[src/rtl/ritc_idelay_ctrl_v3_if.sv]
// Register bus between the RITC control fabric and the IDELAY control engine.
interface ritc_idelay_ctrl_v3_if;
    logic [1:0]  addr_i;
    logic [31:0] dat_i;
    logic        wr_i;
    logic [31:0] dat_o;

    modport master (output addr_i, output dat_i, output wr_i, input dat_o);
    modport slave  (input addr_i, input dat_i, input wr_i, output dat_o);
endinterface

[src/rtl/ritc_idelay_ctrl_v3.sv]
// IDELAYE2 tap load sequencer with shadow taps and IDELAYCTRL reset/ready sequencing.
// Optional macro RITC_IDELAY_BCAST_EN enables lane/channel broadcast loads.
module ritc_idelay_ctrl_v3 #(
    parameter int unsigned NUM_CH      = 6,
    parameter int unsigned NUM_BITS    = 12,
    parameter int unsigned DELAY_W     = 5,
    parameter int unsigned RST_LEN     = 16,
    parameter int unsigned RDY_TIMEOUT = 1024
) (
    input  logic                             clk_i,
    input  logic                             rst_i,
    ritc_idelay_ctrl_v3_if.slave             bus,
    output logic                             busy_o,
    output logic [DELAY_W-1:0]               cntvalue_o,
    output logic [NUM_CH*(NUM_BITS+1)-1:0]   ld_o,
    output logic                             idelayctrl_rst_o,
    input  logic [NUM_CH-1:0]                idelayctrl_rdy_i
);
    localparam int unsigned LPC   = NUM_BITS + 1;
    localparam int unsigned RST_W = $clog2(RST_LEN) + 1;
    localparam int unsigned TO_W  = $clog2(RDY_TIMEOUT) + 1;

    typedef enum logic [2:0] {
        S_IDLE, S_SETUP, S_LOAD, S_HOLD, S_RST, S_WAIT_RDY
    } state_t;

    state_t                   state;
    logic [RST_W-1:0]         rst_cnt;
    logic [TO_W-1:0]          to_cnt;
    logic [7:0]               ch_q, lane_q, ptr_ch, ptr_lane;
    logic                     bl_q, bc_q;
    logic                     cmd_err, rdy_to;
    logic [31:0]              cmd_q;
    logic [DELAY_W-1:0]       shadow [NUM_CH][LPC];
    logic [NUM_CH-1:0][LPC-1:0] hit;
    logic [DELAY_W-1:0]       rd_tap;

    logic       wr0, wr1, wr2, go_req, rst_req, clr_req;
    logic [7:0] ch_in, lane_in;
    logic       bl_in, bc_in, range_bad, busy_now;
    logic       go_ok, go_err, rst_ok, rst_err;

    assign wr0     = bus.wr_i && (bus.addr_i == 2'd0);
    assign wr1     = bus.wr_i && (bus.addr_i == 2'd1);
    assign wr2     = bus.wr_i && (bus.addr_i == 2'd2);
    assign go_req  = wr1 && bus.dat_i[31];
    assign rst_req = wr0 && bus.dat_i[0];
    assign clr_req = wr0 && bus.dat_i[1];
    assign ch_in   = bus.dat_i[23:16];
    assign lane_in = bus.dat_i[15:8];
`ifdef RITC_IDELAY_BCAST_EN
    assign bl_in = bus.dat_i[24];
    assign bc_in = bus.dat_i[25];
`else
    assign bl_in = 1'b0;
    assign bc_in = 1'b0;
`endif
    // Broadcast bits waive the range check on the field they replace
    assign range_bad = (!bc_in && (ch_in >= 8'(NUM_CH))) ||
                       (!bl_in && (lane_in > 8'(NUM_BITS)));
    assign busy_now  = (state != S_IDLE);
    assign go_ok     = go_req && !busy_now && !range_bad;
    assign go_err    = go_req && (busy_now || range_bad);
    assign rst_ok    = rst_req && !busy_now;
    assign rst_err   = rst_req && busy_now;

    // Lane selection mask for the latched command, ch-major like ld_o
    always_comb begin
        hit = '0;
        for (int c = 0; c < NUM_CH; c++)
            for (int l = 0; l < LPC; l++)
                hit[c][l] = (bc_q || (ch_q == 8'(c))) && (bl_q || (lane_q == 8'(l)));
    end

    always_comb begin
        rd_tap = '0;
        for (int c = 0; c < NUM_CH; c++)
            for (int l = 0; l < LPC; l++)
                if ((ptr_ch == 8'(c)) && (ptr_lane == 8'(l)))
                    rd_tap = shadow[c][l];
    end

    always_comb begin
        bus.dat_o = '0;
        case (bus.addr_i)
            2'd0: bus.dat_o = {12'd0, rdy_to, cmd_err, idelayctrl_rst_o, busy_o,
                               16'(idelayctrl_rdy_i)};
            2'd1: bus.dat_o = cmd_q;
            2'd2: bus.dat_o = 32'(rd_tap);
            default: bus.dat_o = {8'h03, 8'(NUM_CH), 8'(NUM_BITS), 8'(DELAY_W)};
        endcase
    end

    always_ff @(posedge clk_i) begin
        if (rst_i) begin
            state            <= S_IDLE;
            busy_o           <= 1'b0;
            cntvalue_o       <= '0;
            ld_o             <= '0;
            idelayctrl_rst_o <= 1'b0;
            rst_cnt          <= '0;
            to_cnt           <= '0;
            ch_q             <= '0;
            lane_q           <= '0;
            bl_q             <= 1'b0;
            bc_q             <= 1'b0;
            ptr_ch           <= '0;
            ptr_lane         <= '0;
            cmd_err          <= 1'b0;
            rdy_to           <= 1'b0;
            cmd_q            <= '0;
            for (int c = 0; c < NUM_CH; c++)
                for (int l = 0; l < LPC; l++)
                    shadow[c][l] <= '0;
        end else begin
            ld_o <= '0;
            if (wr2) begin
                ptr_ch   <= bus.dat_i[23:16];
                ptr_lane <= bus.dat_i[15:8];
            end
            // Clear first so a coincident error event overrides it
            if (clr_req) begin
                cmd_err <= 1'b0;
                rdy_to  <= 1'b0;
            end
            if (go_err || rst_err)
                cmd_err <= 1'b1;

            case (state)
                S_IDLE: begin
                    if (go_ok) begin
                        cmd_q      <= bus.dat_i;
                        cntvalue_o <= bus.dat_i[DELAY_W-1:0];
                        ch_q       <= ch_in;
                        lane_q     <= lane_in;
                        bl_q       <= bl_in;
                        bc_q       <= bc_in;
                        busy_o     <= 1'b1;
                        state      <= S_SETUP;
                    end else if (rst_ok) begin
                        idelayctrl_rst_o <= 1'b1;
                        rst_cnt          <= RST_W'(RST_LEN - 1);
                        busy_o           <= 1'b1;
                        state            <= S_RST;
                    end
                end
                S_SETUP: begin
                    ld_o <= hit;
                    for (int c = 0; c < NUM_CH; c++)
                        for (int l = 0; l < LPC; l++)
                            if (hit[c][l])
                                shadow[c][l] <= cntvalue_o;
                    state <= S_LOAD;
                end
                S_LOAD: state <= S_HOLD;
                S_HOLD: begin
                    busy_o <= 1'b0;
                    state  <= S_IDLE;
                end
                S_RST: begin
                    if (rst_cnt == '0) begin
                        idelayctrl_rst_o <= 1'b0;
                        to_cnt           <= '0;
                        state            <= S_WAIT_RDY;
                    end else begin
                        rst_cnt <= rst_cnt - 1'b1;
                    end
                end
                S_WAIT_RDY: begin
                    if (&idelayctrl_rdy_i) begin
                        busy_o <= 1'b0;
                        state  <= S_IDLE;
                    end else if (to_cnt == TO_W'(RDY_TIMEOUT - 1)) begin
                        rdy_to <= 1'b1;
                        busy_o <= 1'b0;
                        state  <= S_IDLE;
                    end else begin
                        to_cnt <= to_cnt + 1'b1;
                    end
                end
                default: begin
                    busy_o <= 1'b0;
                    state  <= S_IDLE;
                end
            endcase
        end
    end
endmodule

[src/flat_wrapper.sv]
// flat-port wrapper written by rule: the top's interface ports become plain ports
module ritc_idelay_ctrl_v3_flat 
#(
    parameter int unsigned NUM_CH      = 6,
    parameter int unsigned NUM_BITS    = 12,
    parameter int unsigned DELAY_W     = 5,
    parameter int unsigned RST_LEN     = 16,
    parameter int unsigned RDY_TIMEOUT = 1024
)
  (clk_i, rst_i, busy_o, cntvalue_o, ld_o, idelayctrl_rst_o, idelayctrl_rdy_i, bus_addr_i, bus_dat_i, bus_wr_i, bus_dat_o);
  ritc_idelay_ctrl_v3_if bus_i ();
  input  logic clk_i;
  input  logic rst_i;
  output logic busy_o;
  output logic [DELAY_W-1:0] cntvalue_o;
  output logic [NUM_CH*(NUM_BITS+1)-1:0] ld_o;
  output logic idelayctrl_rst_o;
  input  logic [NUM_CH-1:0] idelayctrl_rdy_i;
  input wire logic [$bits(bus_i.addr_i)-1:0] bus_addr_i;
  input wire logic [$bits(bus_i.dat_i)-1:0] bus_dat_i;
  input wire logic [$bits(bus_i.wr_i)-1:0] bus_wr_i;
  output wire logic [$bits(bus_i.dat_o)-1:0] bus_dat_o;
  assign bus_i.addr_i = bus_addr_i;
  assign bus_i.dat_i = bus_dat_i;
  assign bus_i.wr_i = bus_wr_i;
  assign bus_dat_o = bus_i.dat_o;
  ritc_idelay_ctrl_v3 #(.NUM_CH(NUM_CH), .NUM_BITS(NUM_BITS), .DELAY_W(DELAY_W), .RST_LEN(RST_LEN), .RDY_TIMEOUT(RDY_TIMEOUT)) u_core (.clk_i(clk_i), .rst_i(rst_i), .bus(bus_i), .busy_o(busy_o), .cntvalue_o(cntvalue_o), .ld_o(ld_o), .idelayctrl_rst_o(idelayctrl_rst_o), .idelayctrl_rdy_i(idelayctrl_rdy_i));
endmodule
[config.mk]
export PLATFORM = asap7
export DESIGN_NAME = ritc_idelay_ctrl_v3_flat
export DESIGN_NICKNAME = d
export VERILOG_FILES = /design/src/rtl/ritc_idelay_ctrl_v3_if.sv /design/src/rtl/ritc_idelay_ctrl_v3.sv /design/src/flat_wrapper.sv
export SDC_FILE = /design/constraint.sdc
export NUM_CORES = 1
export LEC_CHECK = 0
export BUFFER_PORTS_ARGS = -buffer_cell BUFx2_ASAP7_75t_R
export CAP_MARGIN = 20
export CORE_AREA = 0.8 0.8 27.5 27.7
export CORNER = BC
export DETAILED_ROUTE_END_ITERATION = 8
export DIE_AREA = 0 0 28.3 28.5
export GPL_TIMING_DRIVEN = 1
export HOLD_SLACK_MARGIN = 15.0
export PLACE_DENSITY = 0.84
export SLEW_MARGIN = 15
export SYNTH_ARGS = -nofsm -noshare
export SYNTH_HDL_FRONTEND = slang
export SYNTH_SLANG_ARGS = --single-unit
export TNS_END_PERCENT = 10
[constraint.sdc]
# times in ps, capacitances in fF
create_clock -name clk_i -period 280 [get_ports clk_i]
set_clock_uncertainty 5 [all_clocks]
set_input_delay 28 -clock clk_i [delete_from_list [all_inputs] [get_ports clk_i]]
set_output_delay 28 -clock clk_i [all_outputs]
set_load 1 [all_outputs]
# Yosys cells after proc, flatten, opt, wreduce, memory -nomap -nowiden
# Memories as Yosys holds them, arrays and structs flattened.
# Index checks and enable logic that the tools add are counted.
# classes
addsub	2
magnitude_cmp	2
n_eq_ne	49
n_mux	499
bitwise	80
reduce_logical	192
# ops
operator	count
5-bit 2-to-1 mux	159
1-bit 2-to-1 mux	326
1-bit logical AND	167
8-bit by 3-bit equality test with 1-bit output, second input constant	12
32-bit one-hot mux with 3 select lines	1
8-bit by 4-bit equality test with 1-bit output, second input constant	10
1-bit bitwise OR	78
8-bit by 2-bit equality test with 1-bit output, second input constant	8
11-bit 2-to-1 mux	3
8-bit by 1-bit equality test with 1-bit output, second input constant	4
8-bit zero test	4
11-bit one-hot mux with 2 select lines	1
3-bit 2-to-1 mux	5
3-bit one-hot mux with 5 select lines	1
4-bit AND reduction	3
11-bit by 1-bit adder with 11-bit output, second input constant	1
11-bit by 10-bit equality test with 1-bit output, second input constant	1
5-bit one-hot mux with 2 select lines	1
8-bit by 3-bit >= comparator with 1-bit output, second input constant	1
8-bit by 4-bit > comparator with 1-bit output, second input constant	1
2-bit != test, second input constant	4
3-bit equality test, second input constant	2
3-bit by 1-bit != test with 1-bit output, second input constant	2
3-bit AND reduction	2
20 further kinds	27
# totals
register_bits	170
ramBits	390
in_bits	43
elab_cells	839
mem_count	1
# memory_table
memory	depth	width	rd	rd_ports_with_merged_regs	write_ports	line_no	source
u_core.shadow	6	65	6	0	6	ritc_idelay_ctrl_v3.sv:34	logic [DELAY_W-1:0] shadow [NUM_CH][LPC];

# Depth between registers and ports, before layout
# Gate-level depths: netlist of the first run.
# logic_depth
word_depth	81
ltp_mapped	11
ltp_nobuf	9

# Least setup slack after synthesis of the first run
# OpenSTA, ideal clock, no wires.
# synth_path
kind	register -> output
from	register u_core.ptr_ch[0]
to	output bus_dat_o[4]
t_arrival_ps	256.6
required_ps	247.0
slack_ps	-9.6
path_stages_with_launch	11
n_path_buf	2
cell_sequence	DFFHQNx1 INVx1 BUFx2 NAND2x1 OR2x2 BUFx2 OA33x2 AND4x1 AND5x1 AND4x1 AOI22x1
# synth_via
elab_chain_len	81
# synth_lines
element	line_no	source
from (decl)	ritc_idelay_ctrl_v3.sv:30	logic [7:0] ch_q, lane_q, ptr_ch, ptr_lane;
from (signal assigned)	ritc_idelay_ctrl_v3.sv:118	ptr_ch <= bus.dat_i[23:16];
8-bit zero test	ritc_idelay_ctrl_v3.sv:79	if ((ptr_ch == 8'(c)) && (ptr_lane == 8'(l)))
1-bit logical AND	ritc_idelay_ctrl_v3.sv:79	
5-bit 2-to-1 mux (77 in a row)	ritc_idelay_ctrl_v3.sv:79	
5-bit 2-to-1 mux (*)	ritc_idelay_ctrl_v3.sv:79	
32-bit one-hot mux with 3 select lines (*)	ritc_idelay_ctrl_v3.sv:85	case (bus.addr_i)
to (decl)	flat_wrapper.sv:22	output wire logic [$bits(bus_i.dat_o)-1:0] bus_dat_o;
# Mark *: on every way between the ends. The rest lies on a longest branch, timed or not.

# Final worst setup path of the first run
# layout_path
from	register u_core.ptr_lane[0]
to	output bus_dat_o[0]
# layout_via
elab_chain_len	81
# layout_lines
element	line_no	source
from (decl)	ritc_idelay_ctrl_v3.sv:30	
from (signal assigned)	ritc_idelay_ctrl_v3.sv:119	ptr_lane <= bus.dat_i[15:8];
8-bit zero test	ritc_idelay_ctrl_v3.sv:79	
1-bit logical AND	ritc_idelay_ctrl_v3.sv:79	
5-bit 2-to-1 mux (77 in a row)	ritc_idelay_ctrl_v3.sv:79	
5-bit 2-to-1 mux (*)	ritc_idelay_ctrl_v3.sv:79	
32-bit one-hot mux with 3 select lines (*)	ritc_idelay_ctrl_v3.sv:85	
# Marks and branches as above.

==> results of run 1 <==
Yosys cell counts, types with 2 or more instances:
master | instances | share of area, %
AOI22x1 | 2 | 0.082
AND2x4 | 4 | 0.16
AND2x2 | 39 | 0.97
AO31x2 | 2 | 0.13
OAI21x1 | 393 | 13
OA211x2 | 65 | 2.1
AO221x1 | 2 | 0.082
INVx2 | 4 | 0.066
OR5x1 | 12 | 0.40
INVx1 | 253 | 3.1
AO33x2 | 8 | 0.33
AO21x1 | 20 | 0.49
AND4x1 | 62 | 1.8
NAND2x1 | 181 | 4.5
OA33x2 | 90 | 3.7
OR2x2 | 26 | 0.64
AND4x2 | 3 | 0.099
OA22x2 | 13 | 0.54
NAND2x2 | 4 | 0.16
OR3x1 | 493 | 12
BUFx6f | 4 | 0.16
BUFx2 | 176 | 3.6
BUFx4f | 2 | 0.066
NOR2x1 | 44 | 1.1
OAI22x1 | 3 | 0.12
AO32x1 | 3 | 0.099
NAND3x1 | 7 | 0.32
AND5x1 | 28 | 0.92
DFFHQNx1 | 539 | 44
OA222x2 | 5 | 0.25
AND3x1 | 55 | 1.4
AOI21x1 | 13 | 0.43
BUFx3 | 9 | 0.22
OA21x2 | 20 | 0.58
OR4x1 | 45 | 1.3
metrics by stage:
| step | cells | utilization [%] |
|---|---|---|
| final | 3377 | 58.0 |
| after global routing | 3377 | 58.0 |
| after CTS | 3372 | 57.9 |
| after detailed placement | 3129 | 54.1 |
| after global placement | 3129 | 54.1 |
| after floorplan | 2637 | - |
worst max-delay path by stage:
stage	cells past startpoint	endpoint
2_1_floorplan	10	bus_dat_o[2]
3_3_place_gp	10	bus_dat_o[0]
3_5_place_dp	10	bus_dat_o[0]
4_1_cts	11	bus_dat_o[2]
5_1_grt	13	bus_dat_o[3]
6_report	10	bus_dat_o[0]
cell usage in the layout, fill, tap and decap left out, drive strengths merged, types with 2 or more instances in the layout:
master | netlist | routed
NOR2 | 45 | 45
OR4 | 45 | 45
BUF | 191 | 674
NAND2 | 185 | 186
DFFHQN | 539 | 539
AOI22 | 2 | 2
OR3 | 493 | 493
AO33 | 8 | 8
AND2 | 43 | 43
OR2 | 26 | 27
AO31 | 2 | 2
OA22 | 13 | 13
AO32 | 3 | 3
OAI22 | 3 | 3
OR5 | 12 | 12
AO21 | 20 | 20
OA222 | 5 | 5
OA21 | 20 | 20
AND4 | 65 | 66
OA211 | 65 | 65
INV | 257 | 262
AO221 | 2 | 2
OA33 | 90 | 90
AND5 | 29 | 29
AOI21 | 13 | 13
OAI21 | 393 | 393
NAND3 | 8 | 8
AND3 | 56 | 56
layout make-up:
class / count / area (sq um)
tap: 248 / 7.23
clock buffer: 43 / 11.0
inverter: 257 / 11.3
fill: 3069 / 300
timing repair buffer: 631 / 53.5
clock inverter: 6 / 0.831
multi-input combinational: 1653 / 172
sequential: 539 / 157
power by group through the flow:
stage               sequential [uW]  clock [uW]  combinational (uW)
finish                         2960        2160                 697
global route                   2950        2210                 700
detailed placement             3060           0                 587
global placement               3060           0                 579
CTS                            2960        2130                 656
floorplan                      3050           0                 426
metal layers:
metal,share of wire [%],vias to the layer above,global-route usage (%)
M6,0.58,12,0.186
M7,0.21,-,0.267
M5,6.0,84,5.68
M3,47,3818,33.7
M1,-,10400,-
M4,19,707,7.97
M2,27,15800,35.2
sequential cells by signal, indices dropped and copies added (netlist names):
register                 flops
u_core.busy_o                1
u_core.idelayctrl_rst_o      1
u_core.ptr_lane              8
u_core.ld_o                 78
u_core.cmd_err               1
u_core.cmd_q                32
u_core.rst_cnt               5
u_core.state                 3
u_core.rdy_to                1
u_core.ptr_ch                8
u_core.to_cnt               11
u_core.shadow              390
cell families after synthesis:
group / Yosys count / share of synthesized area [%]
DFF: 539 / 44.5
AOI/OAI and AO/OA: 641 / 22.0
buffers and inverters: 448 / 7.28
and+or+nand+nor: 1007 / 26.1
xor gates and xnor gates: 2 / 0.0907
critical path: stages, from the launching register on:
cell and delay (ps):
DFFHQNx2 53, BUFx3 25, NAND2x2 21, OR2x2 32
BUFx6f 20, OA33x2 21, AND5x1 28, AND3x1 19
AND4x1 31, AOI22x1 12, BUFx3 17
timing repair:
action,CTS,global route
endpoints found under the hold margin,115,0
pin swaps,20,23
gates cloned,0,3
endpoints found under the setup margin,5,36
resized for setup,28,10
hold buffers,181,0
setup buffers,13,4
==> summary.txt, run 1 <==
Drt
  • Wire length on M4: about 2300 um
  • Routed WL per cell: around 3.5 um
  • M3 WL: 5610 um
  • DRT M2 WL: 3280 um
  • Post-Route WL: roughly 12,000 um
  • Via count: approximately 30,000
  • DRC Markers: 0
  • Pre-antenna DRT Iters: 5
  • Detail Route Antenna Nets: 0
  • Drt initial violations: between 1,000 and 1,500
  • Via density: between 9 and 10

Critical path
  • FF-to-FF setup slack: 3 ps
  • WP data arrival: between 300 and 400 ps
  • Startpoint class of the critical path: flop
  • FF-to-FF path depth: 7
  • Worst endpoint required time: 247 ps
  • Worst reg2reg endpoint: u_core.shadow[4][31]
  • Critical path peak fanout: 11
  • Worst setup path startpoint: u_core.ptr_lane[0]
  • Worst reg2reg path startpoint: u_core.state[1]
  • Critical Path Sink Type: output pin
  • Setup CP Type: flop to output pin

STA
  • Final Slew Violations: 47
  • WHS: between 15 and 20 ps
  • Final period utilization: 142%
  • Tmin final: ~400 ps
  • Tightest Pin Transition: ~350 ps
  • Final Setup Violations: between 60 and 70
  • Worst setup margin: -119 ps
  • Fmax: approximately 2.5 GHz
  • Hold Vio Cnt, Final: 0
  • Rel. slew slack: -9.96%
  • RSZ-0062 raised after global routing: yes
  • Setup_tns: -2012 ps

Final layout
  • Design area: slightly above 400 sq um
  • Nets: approximately 3,200
  • Diode count: 0
  • Layout cell share with drive strength beyond 1: roughly 32%
  • P&R area growth vs syn: 17.0%

Synthesis
  • Synth warn: 1
  • Syn nets: 2,680
  • Sequential area share after synthesis: around 44%
  • Post-Synthesis Cells: approximately 2,600
  • Count of cell types in the netlist: 43
  • Ys async rst share: 0%
  • Cell area after synthesis: 354 sq um
  • Post-synth top flop: DFFHQNx1
  • Syn Area/Cell: approximately 0.13 sq um
  • Yosys reg bits: around 540

Job
  • Max_cap viols: 0

Clock network
  • Root buffer cell: BUFx8
  • Total CTS buffers: 27
  • Worst-path clk slew: 16 ps
  • Worst skew pair latency: between 70 and 80 ps
  • Sink Count: roughly 540
  • TritonCTS clock tree: built
  • Maximum clock path buffer count: 3
  • H-Tree Depth: 1

Floorplanning
  • Die X: roughly 28 um
  • Core area: between 700 and 800 sq um
  • Die Span Y: 28.5 um
  • Die ar.: a little over 800 sq um
  • I/O pins: 160
  • Cell row count: 99
  • Initial Utilization: approximately half

Power and ir drop
  • Register share of total power: between 50% and 60%
  • Clk pwr share: 37.1%
  • Leakage: about 0.28 uW
  • Switching Share: 25.0%
  • Total power: 5810 uW
  • Combinational power share: between 10% and 20%
  • Internal power: about 4400 uW
  • Pwr dens: ~14,000 nW/um^2
  • Net Sw Power: roughly 1500 uW
  • Peak VDD IR: about 8600 uV

Placed design
  • Port Buffers: roughly 160
  • Final GP Congestion: ~0.79
  • Hpwl dp: 8500 um
  • Post-Place Worst Slack: -33.9 ps
  • Placed inst area: ~390 sq um

Min path
  • Hold crit path type: input port to flop
  • Min-delay src: bus_dat_i[13]
  • Hold EP: u_core.ptr_lane[5]
  • WHS Path Cells: 6

Global route
  • GRT Util Overall: roughly 17%
  • Global-route wire length before repair: roughly 17,000 um
  • Largest net degree at the start of global routing: 165
  • Overflow after GRT: 0
  • Number of global-route vias before repair: 26,600

Run status
  • Failing checks: max-slew violations, negative setup slack
  • Outcome: complete, but fails checks
Power figures use the tool's default switching activity.
==> run 2: changes to the inputs <==
--- a/config.mk
+++ b/config.mk
@@ -5,12 +5,13 @@
 export SDC_FILE = /design/constraint.sdc
 export NUM_CORES = 1
 export LEC_CHECK = 0
+export ABC_AREA = 1
 export BUFFER_PORTS_ARGS = -buffer_cell BUFx2_ASAP7_75t_R
 export CAP_MARGIN = 20
-export CORE_AREA = 0.8 0.8 27.5 27.7
+export CORE_AREA = 0.8 0.8 27.7 27.9
 export CORNER = BC
 export DETAILED_ROUTE_END_ITERATION = 8
-export DIE_AREA = 0 0 28.3 28.5
+export DIE_AREA = 0 0 28.5 28.7
 export GPL_TIMING_DRIVEN = 1
 export HOLD_SLACK_MARGIN = 15.0
 export PLACE_DENSITY = 0.84
==> run 2 against run 1 <==
  * The flow finishes with violations (negative setup slack)
  * Design area grew 0.42%
  * Sequential share of layout area shrank 0.21 points
  * Sequential cell count is the same
  * Combinational power shrank 6.2%
  * Final cell count grew 1.5%
  * Die area grew 1.4%
  * Synthesized cell count grew 4.4%
  * Sequential power is essentially flat
  * Utilization shrank 0.69 points
  * Non-clock buffer count shrank 103
  * Highest routed layer unchanged
==> summary.txt, run 2 <==
Synthesis
  • Post-Synthesis Cells: roughly 2,800
  • Sequential area share after synthesis: between 40% and 50%
  • Cell with the most instances after synthesis: DFFHQNx1
  • Post-synth top cells: DFFHQNx1, INVx1, NOR2x1
  • Top cells by area in the synthesized netlist: DFFHQNx1, NOR2x1, AO32x1
  • Count of cell types in the netlist: 39
  • Post-synth top flop: DFFHQNx1
  • Yosys top cell area share: approximately 44%
  • Cell area after synthesis: ~360 sq um
  • Synth warn: 1
  • Yosys reg bits: ~540
  • Ys async rst share: 0%
  • Syn nets: roughly 2,800
  • Syn Area/Cell: about 0.13 sq um
  • Largest area contributor in the netlist: DFFHQNx1

Drt
  • Via density: approximately 8.1
  • Routed WL per cell: 3.06 um
  • Detail Route Antenna Nets: 0
  • Pre-antenna DRT Iters: 6
  • Post-Route WL: around 10,000 um
  • DRC Markers: 0
  • Via count: roughly 28,000
  • Drt initial violations: ~770

Final layout
  • Commonest cells after routing, fill and taps aside: DFFHQNx1, INVx1, NOR2x1
  • P&R area growth vs syn: 16.3%
  • Largest Register: u_core.shadow
  • Nets: 3,199
  • Commonest non-fill, non-tap cell in the layout: DFFHQNx1
  • Design area: around 420 sq um
  • Largest registers: u_core.shadow (390), u_core.ld_o (78), u_core.cmd_q (32)
  • Layout cell share with drive strength beyond 1: between 20% and 30%
  • Diode count: 0
  • Max reg flops: around 400

STA
  • Fmax: about 2.5 GHz
  • Final period utilization: 141%
  • Tightest Pin Transition: 182 ps
  • Final Slew Violations: 0
  • Final Setup Violations: 16
  • Rel. slew slack: about 43%
  • Hold Vio Cnt, Final: 0
  • Worst setup margin: -115 ps
  • WHS: ~20 ps
  • Tmin final: roughly 400 ps
  • Setup_tns: -569 ps
  • RSZ-0062 raised after global routing: yes

Clock network
  • Total CTS buffers: 28
  • Sink Count: 539
  • Worst-path clk slew: 17 ps
  • Maximum clock path buffer count: 3
  • H-Tree Depth: 1
  • Root buffer cell: BUFx8
  • Worst skew pair latency: 79 ps
  • TritonCTS clock tree: built

Floorplanning
  • I/O pins: between 150 and 200
  • Initial Utilization: between 40% and 50%
  • Core area: approximately 720 sq um
  • Cell row count: 100
  • Die ar.: roughly 820 sq um
  • Die Span Y: 28.7 um
  • Die X: roughly 29 um

Global route
  • Overflow after GRT: 0
  • Largest net degree at the start of global routing: 65
  • Number of global-route vias before repair: 24,500
  • Global-route wire length before repair: 15,000 um
  • GRT Util Overall: around 15%

Power and ir drop
  • Total power: 6060 uW
  • Leakage: between 0.2 and 0.3 uW
  • Pwr dens: around 15,000 nW/um^2
  • Peak VDD IR: about 7100 uV

Critical path
  • CP Cell Sequence: NAND2x1 > NOR2x2 > BUFx12f > NAND3x2 > BUFx3 > NOR2x1 > INVx2 > OAI22x1 > NOR2x1 > NAND2x1 > NOR2x1 > NAND3x1 > OAI21x1 > NAND2x1 > BUFx2
  • WP data arrival: ~360 ps
  • Setup CP Type: flop to output pin
  • Crit-path slowest cell: DFFHQNx1
  • Startpoint class of the critical path: flop
  • Crit-path max cell delay: ~42 ps
  • Worst endpoint required time: between 200 and 250 ps
  • Critical path peak fanout: 8
  • Critical Path Sink Type: output pin

Run status
  • Outcome: complete, but fails checks
  • Failing checks: negative setup slack

Placed design
  • Placed inst area: about 380 sq um
  • Port Buffers: 159
  • Post-Place Worst Slack: -31.0 ps
  • Hpwl dp: between 7000 and 8000 um
  • Final GP Congestion: about 0.66

Job
  • Max_cap viols: 0

Min path
  • Hold crit path type: input port to flop
run 2: per-layer routing:
metal,up-vias,routed length [um],GRT usage [%]
M6,4,7,0
M1,9952,-,-
M3,2850,5100,30.7
M4,349,1760,5.20
M5,10,464,4.12
M2,14700,3140,32.2
M7,-,4,0.0612
run 2: per-stage QoR:
step                util [%]  cells
floorplan                  -   2754
global placement        52.7   3188
detailed placement      52.7   3188
CTS                     57.3   3427
global route            57.3   3429
finish                  57.3   3429
run 2: critical path: cells and delay by family (launching register included):
kind            cells  cell delay (ps)
compound gates      2               34
simple gates        9              120
flops               1               42
buf+inv             4               69
run 2: kinds of logic (layout without fill, tap and decap cells):
logic type | Yosys count | after routing | share of synthesized area, %
compound gates | 713 | 713 | 23.5
flops | 539 | 539 | 44.0
simple gates | 873 | 873 | 23.2
buf+inv | 627 | 1051 | 9.13
xor+xnor | 2 | 2 | 0.0898
run 2: power by group:
group / internal [uW] / switching, uW
combinational: 259 / 395
sequential: 2950 / 23.8
clock: 1320 / 1110
total: 4530 / 1530
run 2: area by class of cell:
class | instances | area [sq um]
repair buffers | 528 | 44.3
inverters | 471 | 21.1
fillers | 3263 | 309
multi-input cells | 1588 | 171
clock buffers | 41 | 12.5
well taps | 251 | 7.32
clock inverters | 11 | 1.87
flip-flops and latches | 539 | 157
run 2: what timing repair did:
item | CTS | global route
setup buffers | 19 | 2
pin swaps | 28 | 3
endpoints found under the setup margin | 5 | 18
hold buffers | 165 | 0
gates cloned | 3 | 0
endpoints found under the hold margin | 54 | 0
gates resized for setup | 91 | 4
run 2: path summary, 6_finish.rpt:
| path | startpoint | endpoint | slack (ps) | cells past startpoint |
|---|---|---|---|---|
| setup reg to reg | u_core.state[0] | u_core.shadow[5][35] | -4 | 9 |
| hold / removal | bus_dat_i[2] | u_core.cmd_q[2] | 20 | 7 |
| setup / recovery | u_core.ptr_lane[5] | bus_dat_o[4] | -115 | 15 |
| hold reg to reg | u_core.shadow[3][3] | u_core.shadow[3][3] | 29 | 1 |
